## config.mk

```make
export PLATFORM = ihp-sg13g2
export DESIGN_NAME = mem_bridge
export DESIGN_NICKNAME = d
export VERILOG_FILES = /design/src/rtl/mem_bridge_pkg.sv /design/src/rtl/mem_bridge_wbuf.sv /design/src/rtl/mem_bridge.sv
export SDC_FILE = /design/constraint.sdc
export NUM_CORES = 1
export LEC_CHECK = 0
export BUFFER_PORTS_ARGS = -buffer_cell sg13g2_buf_1
export CAP_MARGIN = 30
export CORE_ASPECT_RATIO = 0.5
export CORE_MARGIN = 22
export CORE_UTILIZATION = 45
export DETAILED_ROUTE_END_ITERATION = 16
export PLACE_DENSITY_LB_ADDON = 0.08
export RECOVER_POWER = 100
export SLEW_MARGIN = 20
export SYNTH_ARGS = -nofsm -noshare
export SYNTH_HDL_FRONTEND = slang
export SYNTH_SLANG_ARGS = --single-unit
```

## constraint.sdc

```tcl
create_clock -name clock -period 1.4 [get_ports clock]
set_clock_uncertainty 0.05 [all_clocks]
set_input_delay 0.21 -clock clock [delete_from_list [all_inputs] [get_ports clock]]
set_output_delay 0.21 -clock clock [all_outputs]
set_load 0.02 [all_outputs]
```

## src/rtl/mem_bridge_pkg.sv

```systemverilog
// Shared FSM state type and byte-lane helpers for mem_bridge.
package mem_bridge_pkg;

   typedef enum logic [1:0] {StIdle, StRd, StWr, StWdone} state_e;

   function automatic logic [3:0] lane_be(input logic [1:0] lane);
      return 4'b0001 << lane;
   endfunction

   function automatic logic [7:0] byte_sel(input logic [31:0] word, input logic [1:0] lane);
      return word[{lane, 3'b000} +: 8];
   endfunction

endpackage

```

## src/rtl/mem_bridge_wbuf.sv

```systemverilog
// One-entry posted write buffer; used by mem_bridge only when MEM_BRIDGE_WBUF_EN is defined.
module mem_bridge_wbuf
   import mem_bridge_pkg::*;
(
   input  logic        clk_i,
   input  logic        rst_ni,
   input  logic        push_i,
   input  logic        pop_i,
   input  logic [29:0] addr_i,
   input  logic [1:0]  lane_i,
   input  logic [7:0]  data_i,
   output logic        full_o,
   output logic [29:0] addr_o,
   output logic [1:0]  lane_o,
   output logic [7:0]  data_o
);

   logic        valid_q;
   logic [29:0] addr_q;
   logic [1:0]  lane_q;
   logic [7:0]  data_q;

   // A push in the same cycle as the pop refills the entry.
   always_ff @(posedge clk_i or negedge rst_ni) begin
      if (!rst_ni) begin
         valid_q <= 1'b0;
         addr_q  <= '0;
         lane_q  <= '0;
         data_q  <= '0;
      end else if (push_i) begin
         valid_q <= 1'b1;
         addr_q  <= addr_i;
         lane_q  <= lane_i;
         data_q  <= data_i;
      end else if (pop_i) begin
         valid_q <= 1'b0;
      end
   end

   assign full_o = valid_q;
   assign addr_o = addr_q;
   assign lane_o = lane_q;
   assign data_o = data_q;

endmodule

```

## src/rtl/mem_bridge.sv

```systemverilog
// CPU byte bus to 32-bit word memory bridge with a one-word read line buffer.
// Define MEM_BRIDGE_WBUF_EN to add a one-entry posted write buffer.
module mem_bridge
   import mem_bridge_pkg::*;
(
   input  logic        clock,
   input  logic        reset_n,
   input  logic [31:0] address,
   input  logic [7:0]  cpu_out,
   input  logic        cpu_we,
   output logic [7:0]  cpu_in,
   output logic        ce,
   output logic [29:0] mem_addr,
   output logic        mem_req,
   output logic        mem_we,
   output logic [3:0]  mem_be,
   output logic [31:0] mem_wdata,
   input  logic [31:0] mem_rdata,
   input  logic        mem_ack
);

   state_e      state_q, state_d;
   logic        lv_q;
   logic [29:0] ltag_q;
   logic [31:0] ldata_q, ldata_d;
   logic        req_q, we_q;
   logic [3:0]  be_q;
   logic [29:0] addr_q;
   logic [31:0] wdata_q;

   logic        hit, ce_c, start_rd, start_wr, load_line, wt_en;
   logic [29:0] wr_tag;
   logic [1:0]  wr_lane;
   logic [7:0]  wr_byte;

`ifdef MEM_BRIDGE_WBUF_EN
   logic        wb_full, wb_push, wb_pop;
   logic [29:0] wb_addr;
   logic [1:0]  wb_lane;
   logic [7:0]  wb_data;

   mem_bridge_wbuf u_wbuf (
      .clk_i  (clock),
      .rst_ni (reset_n),
      .push_i (wb_push),
      .pop_i  (wb_pop),
      .addr_i (address[31:2]),
      .lane_i (address[1:0]),
      .data_i (cpu_out),
      .full_o (wb_full),
      .addr_o (wb_addr),
      .lane_o (wb_lane),
      .data_o (wb_data)
   );
`endif

   assign hit       = lv_q && (ltag_q == address[31:2]);
   assign cpu_in    = byte_sel(ldata_q, address[1:0]);
   assign ce        = ce_c & reset_n;
   assign mem_req   = req_q;
   assign mem_we    = we_q;
   assign mem_be    = be_q;
   assign mem_addr  = addr_q;
   assign mem_wdata = wdata_q;

   always_comb begin
      state_d   = state_q;
      ce_c      = 1'b0;
      start_rd  = 1'b0;
      start_wr  = 1'b0;
      load_line = 1'b0;
      wt_en     = 1'b0;
      wr_tag    = address[31:2];
      wr_lane   = address[1:0];
      wr_byte   = cpu_out;
`ifdef MEM_BRIDGE_WBUF_EN
      wb_push   = 1'b0;
      wb_pop    = 1'b0;
`endif
      unique case (state_q)
         StIdle: begin
`ifdef MEM_BRIDGE_WBUF_EN
            if (wb_full) begin
               // Drain before anything else reaches memory; read hits still complete.
               ce_c     = !cpu_we && hit;
               start_wr = 1'b1;
               wr_tag   = wb_addr;
               wr_lane  = wb_lane;
               wr_byte  = wb_data;
               state_d  = StWr;
            end else if (cpu_we) begin
               ce_c    = 1'b1;
               wb_push = 1'b1;
               wt_en   = 1'b1;
            end else if (hit) begin
               ce_c = 1'b1;
            end else begin
               start_rd = 1'b1;
               state_d  = StRd;
            end
`else
            if (cpu_we) begin
               start_wr = 1'b1;
               state_d  = StWr;
            end else if (hit) begin
               ce_c = 1'b1;
            end else begin
               start_rd = 1'b1;
               state_d  = StRd;
            end
`endif
         end
         StRd: begin
            if (mem_ack) begin
               load_line = 1'b1;
               state_d   = StIdle;
            end
         end
         StWr: begin
`ifdef MEM_BRIDGE_WBUF_EN
            if (mem_ack) begin
               wb_pop  = 1'b1;
               state_d = StIdle;
               if (cpu_we) begin
                  ce_c    = 1'b1;
                  wb_push = 1'b1;
                  wt_en   = 1'b1;
               end else begin
                  ce_c = hit;
               end
            end else begin
               ce_c = !cpu_we && hit;
            end
`else
            if (mem_ack) state_d = StWdone;
`endif
         end
         StWdone: begin
`ifndef MEM_BRIDGE_WBUF_EN
            ce_c  = 1'b1;
            wt_en = 1'b1;
`endif
            state_d = StIdle;
         end
      endcase
   end

   // Write-through: the CPU still presents the completing write's address and byte.
   always_comb begin
      ldata_d = ldata_q;
      if (load_line) begin
         ldata_d = mem_rdata;
      end else if (wt_en && hit) begin
         ldata_d[{address[1:0], 3'b000} +: 8] = cpu_out;
      end
   end

   always_ff @(posedge clock or negedge reset_n) begin
      if (!reset_n) begin
         state_q <= StIdle;
         lv_q    <= 1'b0;
         ltag_q  <= '0;
         ldata_q <= '0;
         req_q   <= 1'b0;
         we_q    <= 1'b0;
         be_q    <= '0;
         addr_q  <= '0;
         wdata_q <= '0;
      end else begin
         state_q <= state_d;
         ldata_q <= ldata_d;
         if (load_line) begin
            lv_q   <= 1'b1;
            ltag_q <= addr_q;
         end
         if (start_rd) begin
            req_q  <= 1'b1;
            we_q   <= 1'b0;
            be_q   <= 4'hF;
            addr_q <= address[31:2];
         end else if (start_wr) begin
            req_q   <= 1'b1;
            we_q    <= 1'b1;
            be_q    <= lane_be(wr_lane);
            addr_q  <= wr_tag;
            wdata_q <= {4{wr_byte}};
         end else if (mem_ack) begin
            req_q <= 1'b0;
         end
      end
   end

endmodule

```

## Word level (Yosys, flattened, before mapping)

Cells that the tools add are included.

| cells by class | value |
|---|---|
| $add $sub $neg | 1 |
| eq/ne operators | 7 |
| shifts and indexed selects | 4 |
| muxes and demuxes | 28 |
| bitwise logic cells | 2 |
| reduce and logical (&&, ||, !) cells | 8 |

Operators by type and width:

| cell | number |
|---|---|
| $mux W32 | 2 |
| $mux W30 | 2 |
| $bwmux W32 | 1 |
| $shift A8 B7 Y32 const A | 1 |
| $shiftx A32 B6 Y8 | 1 |
| $shiftx A8 B7 Y32 | 1 |
| $eq A30 B30 Y1 | 1 |
| $mux W1 | 15 |
| $mux W2 | 4 |
| $mux W4 | 2 |
| $pmux W2 S4 | 1 |
| $neg A5 Y7 | 1 |
| $eq A2 B2 Y1 const B | 2 |
| $ne A2 B2 Y1 const B | 2 |
| $reduce_bool A2 Y1 | 2 |
| $shl A1 B2 Y4 const A | 1 |
| $ne A3 B3 Y1 const B | 1 |
| $reduce_and A3 Y1 | 1 |
| $reduce_bool A3 Y1 | 1 |
| $eq A2 B1 Y1 const B | 1 |
| $logic_and A1 B1 Y1 | 2 |
| $logic_not A2 Y1 | 1 |
| $pmux W1 S2 | 1 |
| $reduce_and A2 Y1 | 1 |
| other kinds (2) | 2 |

| storage, ports and cells | value |
|---|---|
| register bits | 133 |
| bits of input ports | 76 |
| output and inout bits | 77 |
| word-level logic and storage cells | 59 |

## Logic depth before layout (Yosys ltp)

Gate-level depths: netlist (run 1).

| depth | value |
|---|---|
| depth after elaboration | 7 |
| mapped depth | 9 |
| mapped depth without buffers | 6 |

## Least setup slack after synthesis (run 1)

Ideal clock, no wire load.

| timing path | value |
|---|---|
| kind | in2reg |
| start point | input address[5] |
| end point | register addr_q[10], in the netlist mem_addr[10] |
| setup time | 0.122 ns |
| data arrival time | 1.223 ns |
| data required time | 1.228 ns |
| path slack | 0.005 ns |
| stages on the path | 9 |
| path buffers | 3 |
| cell sequence | xor2_1 > nor4_1 > nand4_1 > nor2_1 > buf_4 > a21o_1 > buf_8 > buf_8 > mux2_1 |

| on the way | value |
|---|---|
| longest elaborated chain between the ends | 6 |
| elaborated cells on any way between the ends | 7 |
| those cells by class | 1 x eq/ne; 4 x mux; 2 x reduce/logical |

RTL lines:

| what | line | text |
|---|---|---|
| start: declaration | mem_bridge.sv:8 | `input logic [31:0] address,` |
| $eq A30 B30 Y1 (*) | mem_bridge.sv:57 | `assign hit = lv_q && (ltag_q == address[31:2]);` |
| $logic_and A1 B1 Y1 (*) | mem_bridge.sv:57 |  |
| $mux W1 (*) | mem_bridge.sv:105 | `end else if (hit) begin` |
| $mux W1 (*) | mem_bridge.sv:102 | `if (cpu_we) begin` |
| $mux W1 (*) | mem_bridge.sv:80 | `unique case (state_q)` |
| $mux W30 / $reduce_bool A2 Y1 (equally long branches) | - |  |
| end signal: assignment | mem_bridge.sv:180 | `addr_q <= address[31:2];` |
| end signal: assignment | mem_bridge.sv:185 | `addr_q <= wr_tag;` |
| end: declaration | mem_bridge.sv:28 | `logic [29:0] addr_q;` |

Mark *: on every way between the ends. The rest lies on a longest branch, timed or not.
A chain may end at the register's enable or synchronous reset.

## Final worst setup path (run 1)

| timing path | value |
|---|---|
| start point | register ltag_q[24] |
| end point | output ce |

| on the way | value |
|---|---|
| longest elaborated chain between the ends | 6 |

RTL lines:

| what | line | text |
|---|---|---|
| start: declaration | mem_bridge.sv:24 | `logic [29:0] ltag_q;` |
| start signal: assignment | mem_bridge.sv:174 | `ltag_q <= addr_q;` |
| $eq A30 B30 Y1 | mem_bridge.sv:57 |  |
| $logic_and A1 B1 Y1 | mem_bridge.sv:57 |  |
| $mux W1 | mem_bridge.sv:105 |  |
| $mux W1 | mem_bridge.sv:102 |  |
| $pmux W1 S2 | mem_bridge.sv:80 |  |
| $and A1 B1 Y1 | mem_bridge.sv:59 | `assign ce = ce_c & reset_n;` |
| end: declaration | mem_bridge.sv:12 | `output logic ce,` |

Every way passes these cells.

==> qor.txt, run 1 <==
RSZ-0062 raised after global routing - yes
Worst hold path class - primary input to flip-flop
HPWL after detailed placement - 17100 microns
Fin nets - 799
Clock Path Buffers - 2
Drt wl/cell - 29.9 microns
TritonCTS buffer count - 17
Final worst slack - -0.295 ns
Netlist cell types - 26
Arrival @ worst endpoint - 1.43 ns
Number of H-tree levels - 4
Post-Syn Nets - 533
Minimum clock period - 1.69 ns
CTS tree - built
Final hold slack - 0.0461 ns
Largest net degree at the start of global routing - 17
Synthesized instance count - 457
Post-DP Area - 11400 sq um
Grt ovf - 0
Critical path peak fanout - 2
Mapped Area - 9550 sq um
Die Wd - 250 microns
Static Leak - 626 nW
Pre-CTS setup slack - -0.271 ns
Placed insts - 695
Synth area leaders - dfrbpq_1 (56%), mux2_1 (13%), nor2_1 (5.5%)
Setup TNS - -7.60 ns
Post-route cell area - 12400 sq um
Final Hold Viols - 0
First-pass GRT wire length - 32400 microns
Cell row count - 27
Xor and xnor area share after synthesis - 0.0456
Number of diodes - 0
Post-synthesis simple-gate area fraction - 0.0939
PwrDens - 1140 nW/um^2
Max_cap viols - 0
Worst setup SP type - flip-flop
Ratio of cells with drive above 1 in the final layout - 0.0925
DRT iter0 DRCs - 172
IO Pins - 153
Fin crit share - 1.21
Fin cells - 724
Core Region - 21000 sq um
Compound-gate portion of the synthesized area - 0.0661
Clock Sinks - 109
Post-synthesis sequential area ratio - 0.559
Failing checks - max-fanout violations, negative setup slack
Critical path capture point type - primary output
N_taps - 0
GRT Util Overall - 0.0779
CP Class - flip-flop to primary output
Slew @ Worst Pin - 0.382 ns
Design Power - 14.2 mW
Vias per cell - 5.69
Outcome - finished, violations left
Routed wire length - 21600 microns
Antenna-violating nets left - 0
Clk pin slew, worst setup/hold paths - 0.03 ns
Largest family of logic cells by synthesized area - multiplexers
Vias in the first global route - 4496
Top cell type's share of synthesized area - 0.559
Max-fanout violation count - 1
Residual DRC - 0
Routed via count - 4116
Initial core utilization - 0.454
# setup viols final - 68
Clk root buf - buf_8
Worst-Skew Late Latency - 0.30 ns
TritonRoute pass-1 iters - 4
Cell taking the most area after synthesis - dfrbpq_1
Final core occ - 0.591
Die Span Y - 147 microns
Worst vdd ir - 16.0 mV
Max-slew violations - 0
Die area - 36800 sq um
Area grow syn2layout - 30.1%
Port Buffers - 152
Crit path required time - 1.14 ns
Mux cell area share after synthesis - 0.161
Initial antenna violation count - 0
Synthesized area per cell - 20.9 sq um
Flops & latches, synth - 109
Max-slew headroom - 0.848
Final GP Congestion - 0.545
Yosys Warn Count - 1
Max Freq - 590 MHz
Cts hold-fix bufs - 0
## path summary, 6_finish.rpt
kind,start,endpoint,slack [ns],cells after the start
hold reg to reg,mem_req$_DFFE_PN0P_,mem_req$_DFFE_PN0P_,0.24,2
min in group asynchronous,reset_n,mem_addr[0]$_DFFE_PN0P_,0.36,2
max in group asynchronous,reset_n,mem_addr[1]$_DFFE_PN0P_,0.37,4
hold / removal,mem_rdata[13],ldata_q[13]$_DFFE_PN0P_,0.05,3
setup reg to reg,ltag_q[4]$_DFFE_PN0P_,ldata_q[4]$_DFFE_PN0P_,-0.15,10
setup / recovery,ltag_q[24]$_DFFE_PN0P_,ce,-0.29,8
## sequential cells by signal, indices dropped and copies added (netlist names)
register	cells
mem_addr	30
mem_wdata	8
mem_be	4
mem_we	1
mem_req	1
lv_q	1
ltag_q	30
ldata_q	32
state_q	2
## worst max-delay path, cell delays in order, from the launching register on
cell and delay (ns):
dfrbpq_1 0.18, xor2_1 0.13, nor4_1 0.16, nand4_1 0.23
nor2_2 0.11, buf_2 0.11, a21oi_2 0.06, nor2b_2 0.07
buf_8 0.09
## kinds of logic (layout without fill, tap and decap cells)
family	Yosys count	after routing
buffers and inverters	85	352
flip-flops	109	109
multiplexers	76	76
AO/OA/AOI/OAI	47	47
AND/OR/NAND/NOR	110	110
XOR/XNOR	30	30
## repair_timing
action	in CTS	in global routing
setup buffers	8	5
pin swaps	8	9
resized for setup	25	9
endpoints found under the setup margin	69	69
## layout by cell type, fill, tap and decap left out, drive strengths merged
cell / n
a21o: 1
a21oi: 10
a221oi: 33
and2: 2
and3: 1
buf: 309
dfrbpq: 109
inv: 43
mux2: 68
mux4: 8
nand2: 8
nand3: 1
nand4: 4
nor2: 72
nor2b: 3
nor3: 4
nor4: 14
o21ai: 3
or2: 1
xor2: 30
## where the power goes
part / internal, mW / switching, mW
sequential: 6.28 / 0.617
combinational: 2.47 / 2.25
clock: 1.72 / 0.883
total: 10.5 / 3.75
## final cells by class
class	instances	area, sq um
clock buffer	17	749
clock inverter	3	16.3
fill	1090	8590
inverter	40	218
multi-input combinational	263	3570
sequential	109	5350
timing repair buffer	292	2520
## routing by layer
metal	routed length [microns]	up-vias	share of wire	global-route usage
Metal5	0	-	0	0
Metal4	215	0	0.0099	0
Metal3	9320	46	0.43	0.122
Metal2	12100	1874	0.56	0.198
Metal1	-	2196	-	-
## Yosys cell counts
library cell and number:
nor3_2 1, nand4_1 4, inv_1 40, buf_8 5
nor2_1 72, o21ai_1 3, a221oi_1 33, mux2_1 67
nor2b_1 3, dfrbpq_1 109, dlygate4sd1_1 2, nor3_1 3
or2_1 1, and2_1 2, a21oi_2 4, nand2_1 8
a21o_1 1, xor2_1 30, nor4_1 14, nand3_1 1
and3_1 1, buf_1 29, a21oi_1 6, buf_4 9
mux4_1 8, mux2_2 1
(Power assumes the default switching activity.)
==> run 2, diff against run 1 <==
--- a/config.mk
+++ b/config.mk
@@ -9,7 +9,7 @@
 export CAP_MARGIN = 30
 export CORE_ASPECT_RATIO = 0.5
 export CORE_MARGIN = 22
-export CORE_UTILIZATION = 45
+export CORE_UTILIZATION = 40
 export DETAILED_ROUTE_END_ITERATION = 16
 export PLACE_DENSITY_LB_ADDON = 0.08
 export RECOVER_POWER = 100
==> qor.txt, run 2 (synthesis gave the netlist of run 1 again) <==
Outcome - finished, violations left
Failing checks - max-fanout violations, negative setup slack
Vias per cell - 5.64 (-0.72%)
Max-slew headroom - 0.902 (+0.0542)
Port Buffers - 152 (unchanged)
Static Leak - 744 nW (+19%)
Setup TNS - -7.99 ns (-0.389 ns)
Crit path required time - 1.14 ns (about the same)
Crit path depth - 8 (unchanged)
Routed wire length - 22500 microns (+3.9%)
Placed insts - 700 (+0.72%)
Max-slew violations - 0 (unchanged)
Fin nets - 806 (+0.88%)
Final GP Congestion - 0.533 (-2.4%)
Commonest non-fill, non-tap cells in the layout - buf_1 (274), dfrbpq_1 (104), nor2_1 (71), mux2_1 (67), inv_1 (43)
RSZ-0062 raised after global routing - yes
Final core occ - 0.538 (-0.0526)
Die Wd - 263 microns (+5.0%)
Int Power - 10.4 mW (-0.49%)
Largest net degree at the start of global routing - 17 (unchanged)
Slew @ Worst Pin - 0.246 ns (-0.136 ns)
Initial core utilization - 0.413 (-0.0413)
Grt ovf - 0 (unchanged)
Clock Sinks - 109 (unchanged)
Reg2Reg Launch Point - ltag_q[9]$_DFFE_PN0P_
Drt wl/cell - 30.7 microns (+2.9%)
Psw - 3.81 mW (+1.6%)
Post-DP Area - 11400 sq um (+0.21%)
Minimum clock period - 1.69 ns (-0.00837 ns)
Crit path max-delay family - simple AND/OR/NAND/NOR gates
CP most frequent cell - buf_2
Max reg flops - 32 (unchanged)
Logic pwr share - 0.330 (-0.002)
Max_cap viols - 0 (unchanged)
Fin crit share - 1.20 (-0.00598)
Max incr delay on CP - 0.19 ns (-0.04 ns)
Sw Share - 0.268 (+0.00400)
Ratio of cells with drive above 1 in the final layout - 0.0903 (-0.00225)
Antenna-violating nets left - 0 (unchanged)
Die Span Y - 153 microns (+4.3%)
Cell row count - 28 (+3.7%)
First-pass GRT wire length - 33100 microns (+2.2%)
IO Pins - 153 (unchanged)
CP endpoint - ce
RR Endpoint - ldata_q[11]$_DFFE_PN0P_
Slowest cell on crit path - nand4_1
TritonRoute pass-1 iters - 4 (unchanged)
Clk root buf - buf_8
Routed via count - 4126 (+0.24%)
Clock Path Buffers - 2 (unchanged)
TritonCTS buffer count - 17 (unchanged)
Area grow syn2layout - 30.3%
Vias in the first global route - 4509 (+0.29%)
Final Hold Viols - 0 (unchanged)
Initial antenna violation count - 0 (unchanged)
Sequential Power Share - 0.485 (about the same)
Number of H-tree levels - 4 (unchanged)
CP bufs+invs - 2 (unchanged)
CP startpoint - ltag_q[24]$_DFFE_PN0P_
Reg2Reg Depth - 10 (unchanged)
Worst R2R Setup Slack - -0.17 ns (-0.02 ns)
Core Region - 23100 sq um (+10%)
CP Class - flip-flop to primary output
N_taps - 0 (unchanged)
Crit-path cells - xor2_1, nor4_2, nand4_1, nor2_2, buf_2, a21oi_2, nor2b_1, buf_2
Final hold slack - 0.0396 ns (-0.00657 ns)
Critical path capture point type - primary output
Max-fanout violation count - 1 (unchanged)
Commonest non-fill, non-tap cell in the layout - buf_1
Residual DRC - 0 (unchanged)
Cts hold-fix bufs - 0 (unchanged)
Filler cell count in the final layout - 1298 (+19%)
GRT Util Overall - 0.0730 (-0.00494)
Worst-Skew Late Latency - 0.30 ns (about the same)
Arrival @ worst endpoint - 1.43 ns (about the same)
PwrDens - 1140 nW/um^2 (-0.15%)
Clock Power Share - 0.185 (+0.002)
DRT iter0 DRCs - 176 (+2.3%)
HPWL after detailed placement - 17800 microns (+4.0%)
Number of diodes - 0 (unchanged)
Clk pin slew, worst setup/hold paths - 0.03 ns (about the same)
Critical path peak fanout - 2 (unchanged)
Die area - 40200 sq um (+9.5%)
Worst hold path class - primary input to flip-flop
CTS tree - built
Biggest register - ldata_q
Fin cells - 731 (+0.97%)
Worst vdd ir - 9.79 mV (-39%)
Final worst slack - -0.286 ns (+0.00837 ns)
# setup viols final - 63 (-7.4%)
Post-route cell area - 12400 sq um (+0.20%)
Worst setup SP type - flip-flop
Max Freq - 593 MHz (+0.50%)
## run 2: cell types whose count changed in the layout (fill, tap and decap cells not counted), sizes merged
cell  change
buf       +7
## run 2: area by class of cell
type	instances	area [sq um]	area share
clock buffers	17	749	0.0602
clock inverters	3	16.3	0.00131
inverters	40	218	0.0175
multi-input cells	263	3600	0.289
flip-flops and latches	109	5350	0.430
repair buffers	299	2510	0.202
## run 2: how the worst min path moves through the flow
| stage | from | endpoint | slack (ns) | depth (start not counted) |
|---|---|---|---|---|
| 2_1_floorplan | lv_q$_DFFE_PN0P_ | lv_q$_DFFE_PN0P_ | 0.22 | 2 |
| 3_3_place_gp | mem_be[3]$_DFFE_PN0P_ | mem_be[3]$_DFFE_PN0P_ | 0.23 | 2 |
| 3_5_place_dp | mem_be[3]$_DFFE_PN0P_ | mem_be[3]$_DFFE_PN0P_ | 0.23 | 2 |
| 4_1_cts | mem_rdata[0] | ldata_q[0]$_DFFE_PN0P_ | 0.02 | 3 |
| 5_1_grt | mem_rdata[0] | ldata_q[0]$_DFFE_PN0P_ | 0.03 | 3 |
| 6_report | mem_rdata[0] | ldata_q[0]$_DFFE_PN0P_ | 0.04 | 3 |
## run 2: metrics by stage
step / power [mW] / worst slack, ns
2_1_floorplan: 9.67 / 0.00480
3_3_place_gp: 11.3 / -0.255
3_5_place_dp: 11.4 / -0.267
4_1_cts: 14.2 / -0.325
5_1_grt: 14.9 / -0.390
6_report: 14.2 / -0.286
## run 2: worst reg2reg max path: stages, from the launching register on
cell and delay, ns:
dfrbpq_1 0.18, xor2_1 0.13, buf_1 0.10, nor4_1 0.15
nand4_1 0.16, buf_4 0.12, nor3_2 0.11, buf_8 0.11
a21oi_2 0.06, buf_8 0.11, a221oi_1 0.14
## run 2: metal layers
layer	global-route usage	routed length (microns)	vias to the layer above
Metal1	-	-	2210
Metal2	0.179	12500	1887
Metal3	0.119	9770	29
Metal4	0	207	0
Metal5	0	0	-
## run 2: timing repair
item	in CTS	in global routing
pin swaps	10	18
gates resized for setup	11	19
setup buffers	9	6
endpoints found under the hold margin	0	0
setup endpoints to repair	68	69
## run 2: power groups by stage
stage	logic (mW)	registers, mW	clock network (mW)
after detailed placement	4.45	6.93	0
final	4.69	6.90	2.63
after CTS	4.57	6.91	2.68
after global placement	4.43	6.91	0
after global routing	5.08	7.03	2.79
after floorplan	2.55	7.12	0
==> run 3, diff against run 2 <==
--- a/config.mk
+++ b/config.mk
@@ -5,11 +5,14 @@
 export SDC_FILE = /design/constraint.sdc
 export NUM_CORES = 1
 export LEC_CHECK = 0
+export ABC_AREA = 1
 export BUFFER_PORTS_ARGS = -buffer_cell sg13g2_buf_1
 export CAP_MARGIN = 30
+export CELL_PAD_IN_SITES_DETAIL_PLACEMENT = 0
+export CELL_PAD_IN_SITES_GLOBAL_PLACEMENT = 1
 export CORE_ASPECT_RATIO = 0.5
 export CORE_MARGIN = 22
-export CORE_UTILIZATION = 40
+export CORE_UTILIZATION = 38
 export DETAILED_ROUTE_END_ITERATION = 16
 export PLACE_DENSITY_LB_ADDON = 0.08
 export RECOVER_POWER = 100
==> constraint.sdc (replaced) <==
create_clock -name clock -period 1.4 [get_ports clock]
set_clock_uncertainty 0.05 [all_clocks]
set_input_delay 0.14 -clock clock [delete_from_list [all_inputs] [get_ports clock]]
set_output_delay 0.14 -clock clock [all_outputs]
set_load 0.02 [all_outputs]
==> qor.txt, run 3 <==
Max incr delay on CP - 0.19 ns (about the same)
Yosys Warn Count - 1 (unchanged)
Largest family of logic cells by synthesized area - simple AND/OR/NAND/NOR gates
DRT iter0 DRCs - 250 (+42%)
HPWL after detailed placement - 23700 microns (+33%)
Minimum clock period - 1.45 ns (-0.232 ns)
CTS tree - built
Top cell type's share of synthesized area - 0.473 (-0.0863)
Initial antenna violation count - 0 (unchanged)
Number of H-tree levels - 4 (unchanged)
Count leader, synth - nand2_1
TritonCTS buffer count - 17 (unchanged)
GRT Util Overall - 0.0806 (+0.00763)
Design Power - 14.3 mW (+0.52%)
# setup viols final - 26 (-59%)
Antenna-violating nets left - 0 (unchanged)
Die area - 47700 sq um (+19%)
Clk pin slew, worst setup/hold paths - 0.03 ns (about the same)
Routed via count - 6013 (+46%)
Core Region - 29400 sq um (+27%)
Die Span Y - 166 microns (+8.2%)
Sw Share - 0.302 (+0.0343)
Max-fanout violation count - 1 (unchanged)
Filler cell count in the final layout - 1809 (+39%)
Flops & latches, synth - 109 (unchanged)
Psw - 4.32 mW (+13%)
Commonest non-fill, non-tap cell in the layout - buf_1
First-pass GRT wire length - 44600 microns (+35%)
Compound-gate portion of the synthesized area - 0.0610 (-0.00512)
Failing checks - max-fanout violations, negative setup slack
Port Buffers - 152 (unchanged)
Worst-Skew Late Latency - 0.30 ns (about the same)
Wire length on Metal4 - 197 microns (-4.8%)
Post-synthesis sequential area ratio - 0.473 (-0.0863)
Die Wd - 288 microns (+9.6%)
Post-Syn Nets - 871 (+63%)
Largest net degree at the start of global routing - 17 (unchanged)
Highest metal layer with signal wires - Metal4
Max reg flops - 32 (unchanged)
Mux cell area share after synthesis - 0.0305 (-0.131)
Outcome - finished, violations left
Int Power - 9.97 mW (-4.2%)
Final Hold Viols - 0 (unchanged)
Fin crit share - 1.04 (-0.166)
Clock Path Buffers - 2 (unchanged)
Slowest cell on crit path - dfrbpq_2
Max Freq - 688 MHz (+16%)
Area grow syn2layout - 30.8%
Crit path required time - 1.21 ns (+0.07 ns)
Worst vdd ir - 23.0 mV (+130%)
Drt wl/cell - 26.5 microns (-14%)
TritonRoute pass-1 iters - 4 (unchanged)
Arrival @ worst endpoint - 1.26 ns (-0.17 ns)
Metal2 Routed Length - 16400 microns (+31%)
Grt ovf - 0 (unchanged)
Biggest register - ldata_q
Critical path peak fanout - 2 (unchanged)
Synth area leaders - dfrbpq_1 (47%), nand3_1 (12%), nand2_1 (11%)
PwrDens - 968 nW/um^2 (-15%)
Sequential Power Share - 0.476 (-0.009)
Max-slew headroom - 0.836 (-0.0656)
IO Pins - 153 (unchanged)
Critical path capture point type - primary output
Worst hold path class - primary input to flip-flop
CP bufs+invs - 2 (unchanged)
Synth top cells by count - nand2_1 (173), nand3_1 (145), dfrbpq_1 (109)
RSZ-0062 raised after global routing - yes
Crit-path cells - xnor2_1, inv_2, nor2_2, nand2_2, nor2_2, nand2_2, nor2_2, nand2_2, a21oi_2, buf_8
Logic pwr share - 0.339 (+0.009)
Synthesized instance count - 795 (+74%)
Crit path max-delay family - simple AND/OR/NAND/NOR gates
Final worst slack - -0.0544 ns (+0.232 ns)
Final GP Congestion - 0.507 (-4.9%)
Mapped Area - 11300 sq um (+18%)
Cell row count - 32 (+14%)
Main synth FF type - dfrbpq_1
Vias in the first global route - 6474 (+44%)
Xor and xnor area share after synthesis - 0.0180 (-0.0276)
Pre-CTS setup slack - -0.0875 ns (+0.179 ns)
Residual DRC - 0 (unchanged)
Clock Power Share - 0.185 (about the same)
Worst setup SP type - flip-flop
Synthesized area per cell - 14.2 sq um (-32%)
Metal3 WL post-DR - 12700 microns (+30%)
N_taps - 0 (unchanged)
Post-synthesis simple-gate area fraction - 0.324 (+0.230)
Netlist cell types - 27 (+3.8%)
Clock Sinks - 109 (unchanged)
Max-slew violations - 0 (unchanged)
Commonest non-fill, non-tap cells in the layout - buf_1 (296), nand2_1 (147), nand3_1 (145), dfrbpq_1 (99), inv_1 (61)
Clk root buf - buf_8
Fin nets - 1181 (+47%)
CP Class - flip-flop to primary output
Ratio of cells with drive above 1 in the final layout - 0.150 (+0.0598)
Cell taking the most area after synthesis - dfrbpq_1
Routed wire length - 29300 microns (+30%)
Vias per cell - 5.44 (-3.7%)
Max_cap viols - 0 (unchanged)
Number of diodes - 0 (unchanged)
Slew @ Worst Pin - 0.411 ns (+0.165 ns)
Static Leak - 992 nW (+33%)
Initial core utilization - 0.384 (-0.0295)
==> run 3: cell count changes after synthesis, moves of 16 or more <==
cell	delta
xor2_1	-21
nand2_1	+165
mux2_1	-48
nand2_2	+16
o21ai_1	+31
nand3_1	+144
inv_2	+17
nor2_1	-20
a221oi_1	-33
inv_1	+20
nand2b_1	+20
==> run 3: worst paths after layout <==
check	cells after the start	from	to	slack, ns
hold reg to reg	2	mem_be[0]$_DFFE_PN0P_	mem_be[0]$_DFFE_PN0P_	0.24
min in group asynchronous	1	reset_n	ldata_q[21]$_DFFE_PN0P_	0.14
setup reg to reg	13	ltag_q[3]$_DFFE_PN0P_	ldata_q[29]$_DFFE_PN0P_	-0.03
setup / recovery	10	ltag_q[3]$_DFFE_PN0P_	ce	-0.05
max in group asynchronous	3	reset_n	mem_addr[0]$_DFFE_PN0P_	0.60
hold / removal	3	address[7]	mem_addr[5]$_DFFE_PN0P_	0.03
==> run 3: per-layer routing <==
metal   track usage  vias up
Metal1            -     3278
Metal2        0.198     2699
Metal3        0.131       36
Metal4            0        0
Metal5            0        -
==> run 3: layout make-up <==
class	count	area, sq um	share of cell area
multi-input cells	544	5050	0.342
clock buffers	17	749	0.0507
clock inverters	3	16.3	0.00111
repair buffers	356	3140	0.213
inverters	77	454	0.0307
flip-flops and latches	109	5360	0.363
==> run 3: worst reg2reg max path, stage delays in order (launching register included) <==
cell      delay, ns
dfrbpq_2       0.19
xnor2_1        0.15
inv_2          0.05
nor2_2         0.06
nand2_2        0.05
nor2_2         0.06
nand2_2        0.06
nor2_2         0.09
buf_1          0.10
buf_8          0.08
nand3_1        0.10
nand2_2        0.13
nand2_1        0.09
nand2_1        0.04
==> run 3: per-stage QoR <==
stage | std cells | util | setup TNS, ns | instance area [sq um] | hold slack (ns)
final | 1106 | 0.502 | -0.364 | 14800 | 0.0303
after global routing | 1106 | 0.502 | -7.79 | 14800 | 0.0154
after CTS | 1100 | 0.493 | -0.929 | 14500 | 0.00685
after detailed placement | 1067 | 0.457 | -2.44 | 13500 | 0.232
after global placement | 1066 | 0.457 | -1.69 | 13400 | 0.232
after floorplan | 795 | - | 0 | 11300 | 0.187
==> run 3: what timing repair did <==
item / in CTS / in global routing
endpoints found under the hold margin: 8 / 0
setup buffers: 6 / 7
hold buffers: 8 / 0
resized for setup: 29 / 48
endpoints found under the setup margin: 62 / 69
pin swaps: 14 / 33
gates cloned: 0 / 0
==> run 3: power groups by stage <==
stage / combinational (mW) / clock, mW / sequential (mW)
2_1_floorplan: 2.58 / 0 / 7.01
3_3_place_gp: 4.60 / 0 / 6.80
3_5_place_dp: 4.62 / 0 / 6.82
4_1_cts: 4.74 / 2.71 / 6.80
5_1_grt: 5.37 / 2.81 / 6.93
6_report: 4.84 / 2.64 / 6.81
==> run 3: cells by family (layout without fill, tap and decap cells) <==
family | Yosys count | in the layout
AOI/OAI and AO/OA | 72 | 72
xor gates and xnor gates | 14 | 14
buffers and inverters | 142 | 453
DFF | 109 | 109
muxes | 19 | 19
and+or+nand+nor | 439 | 439
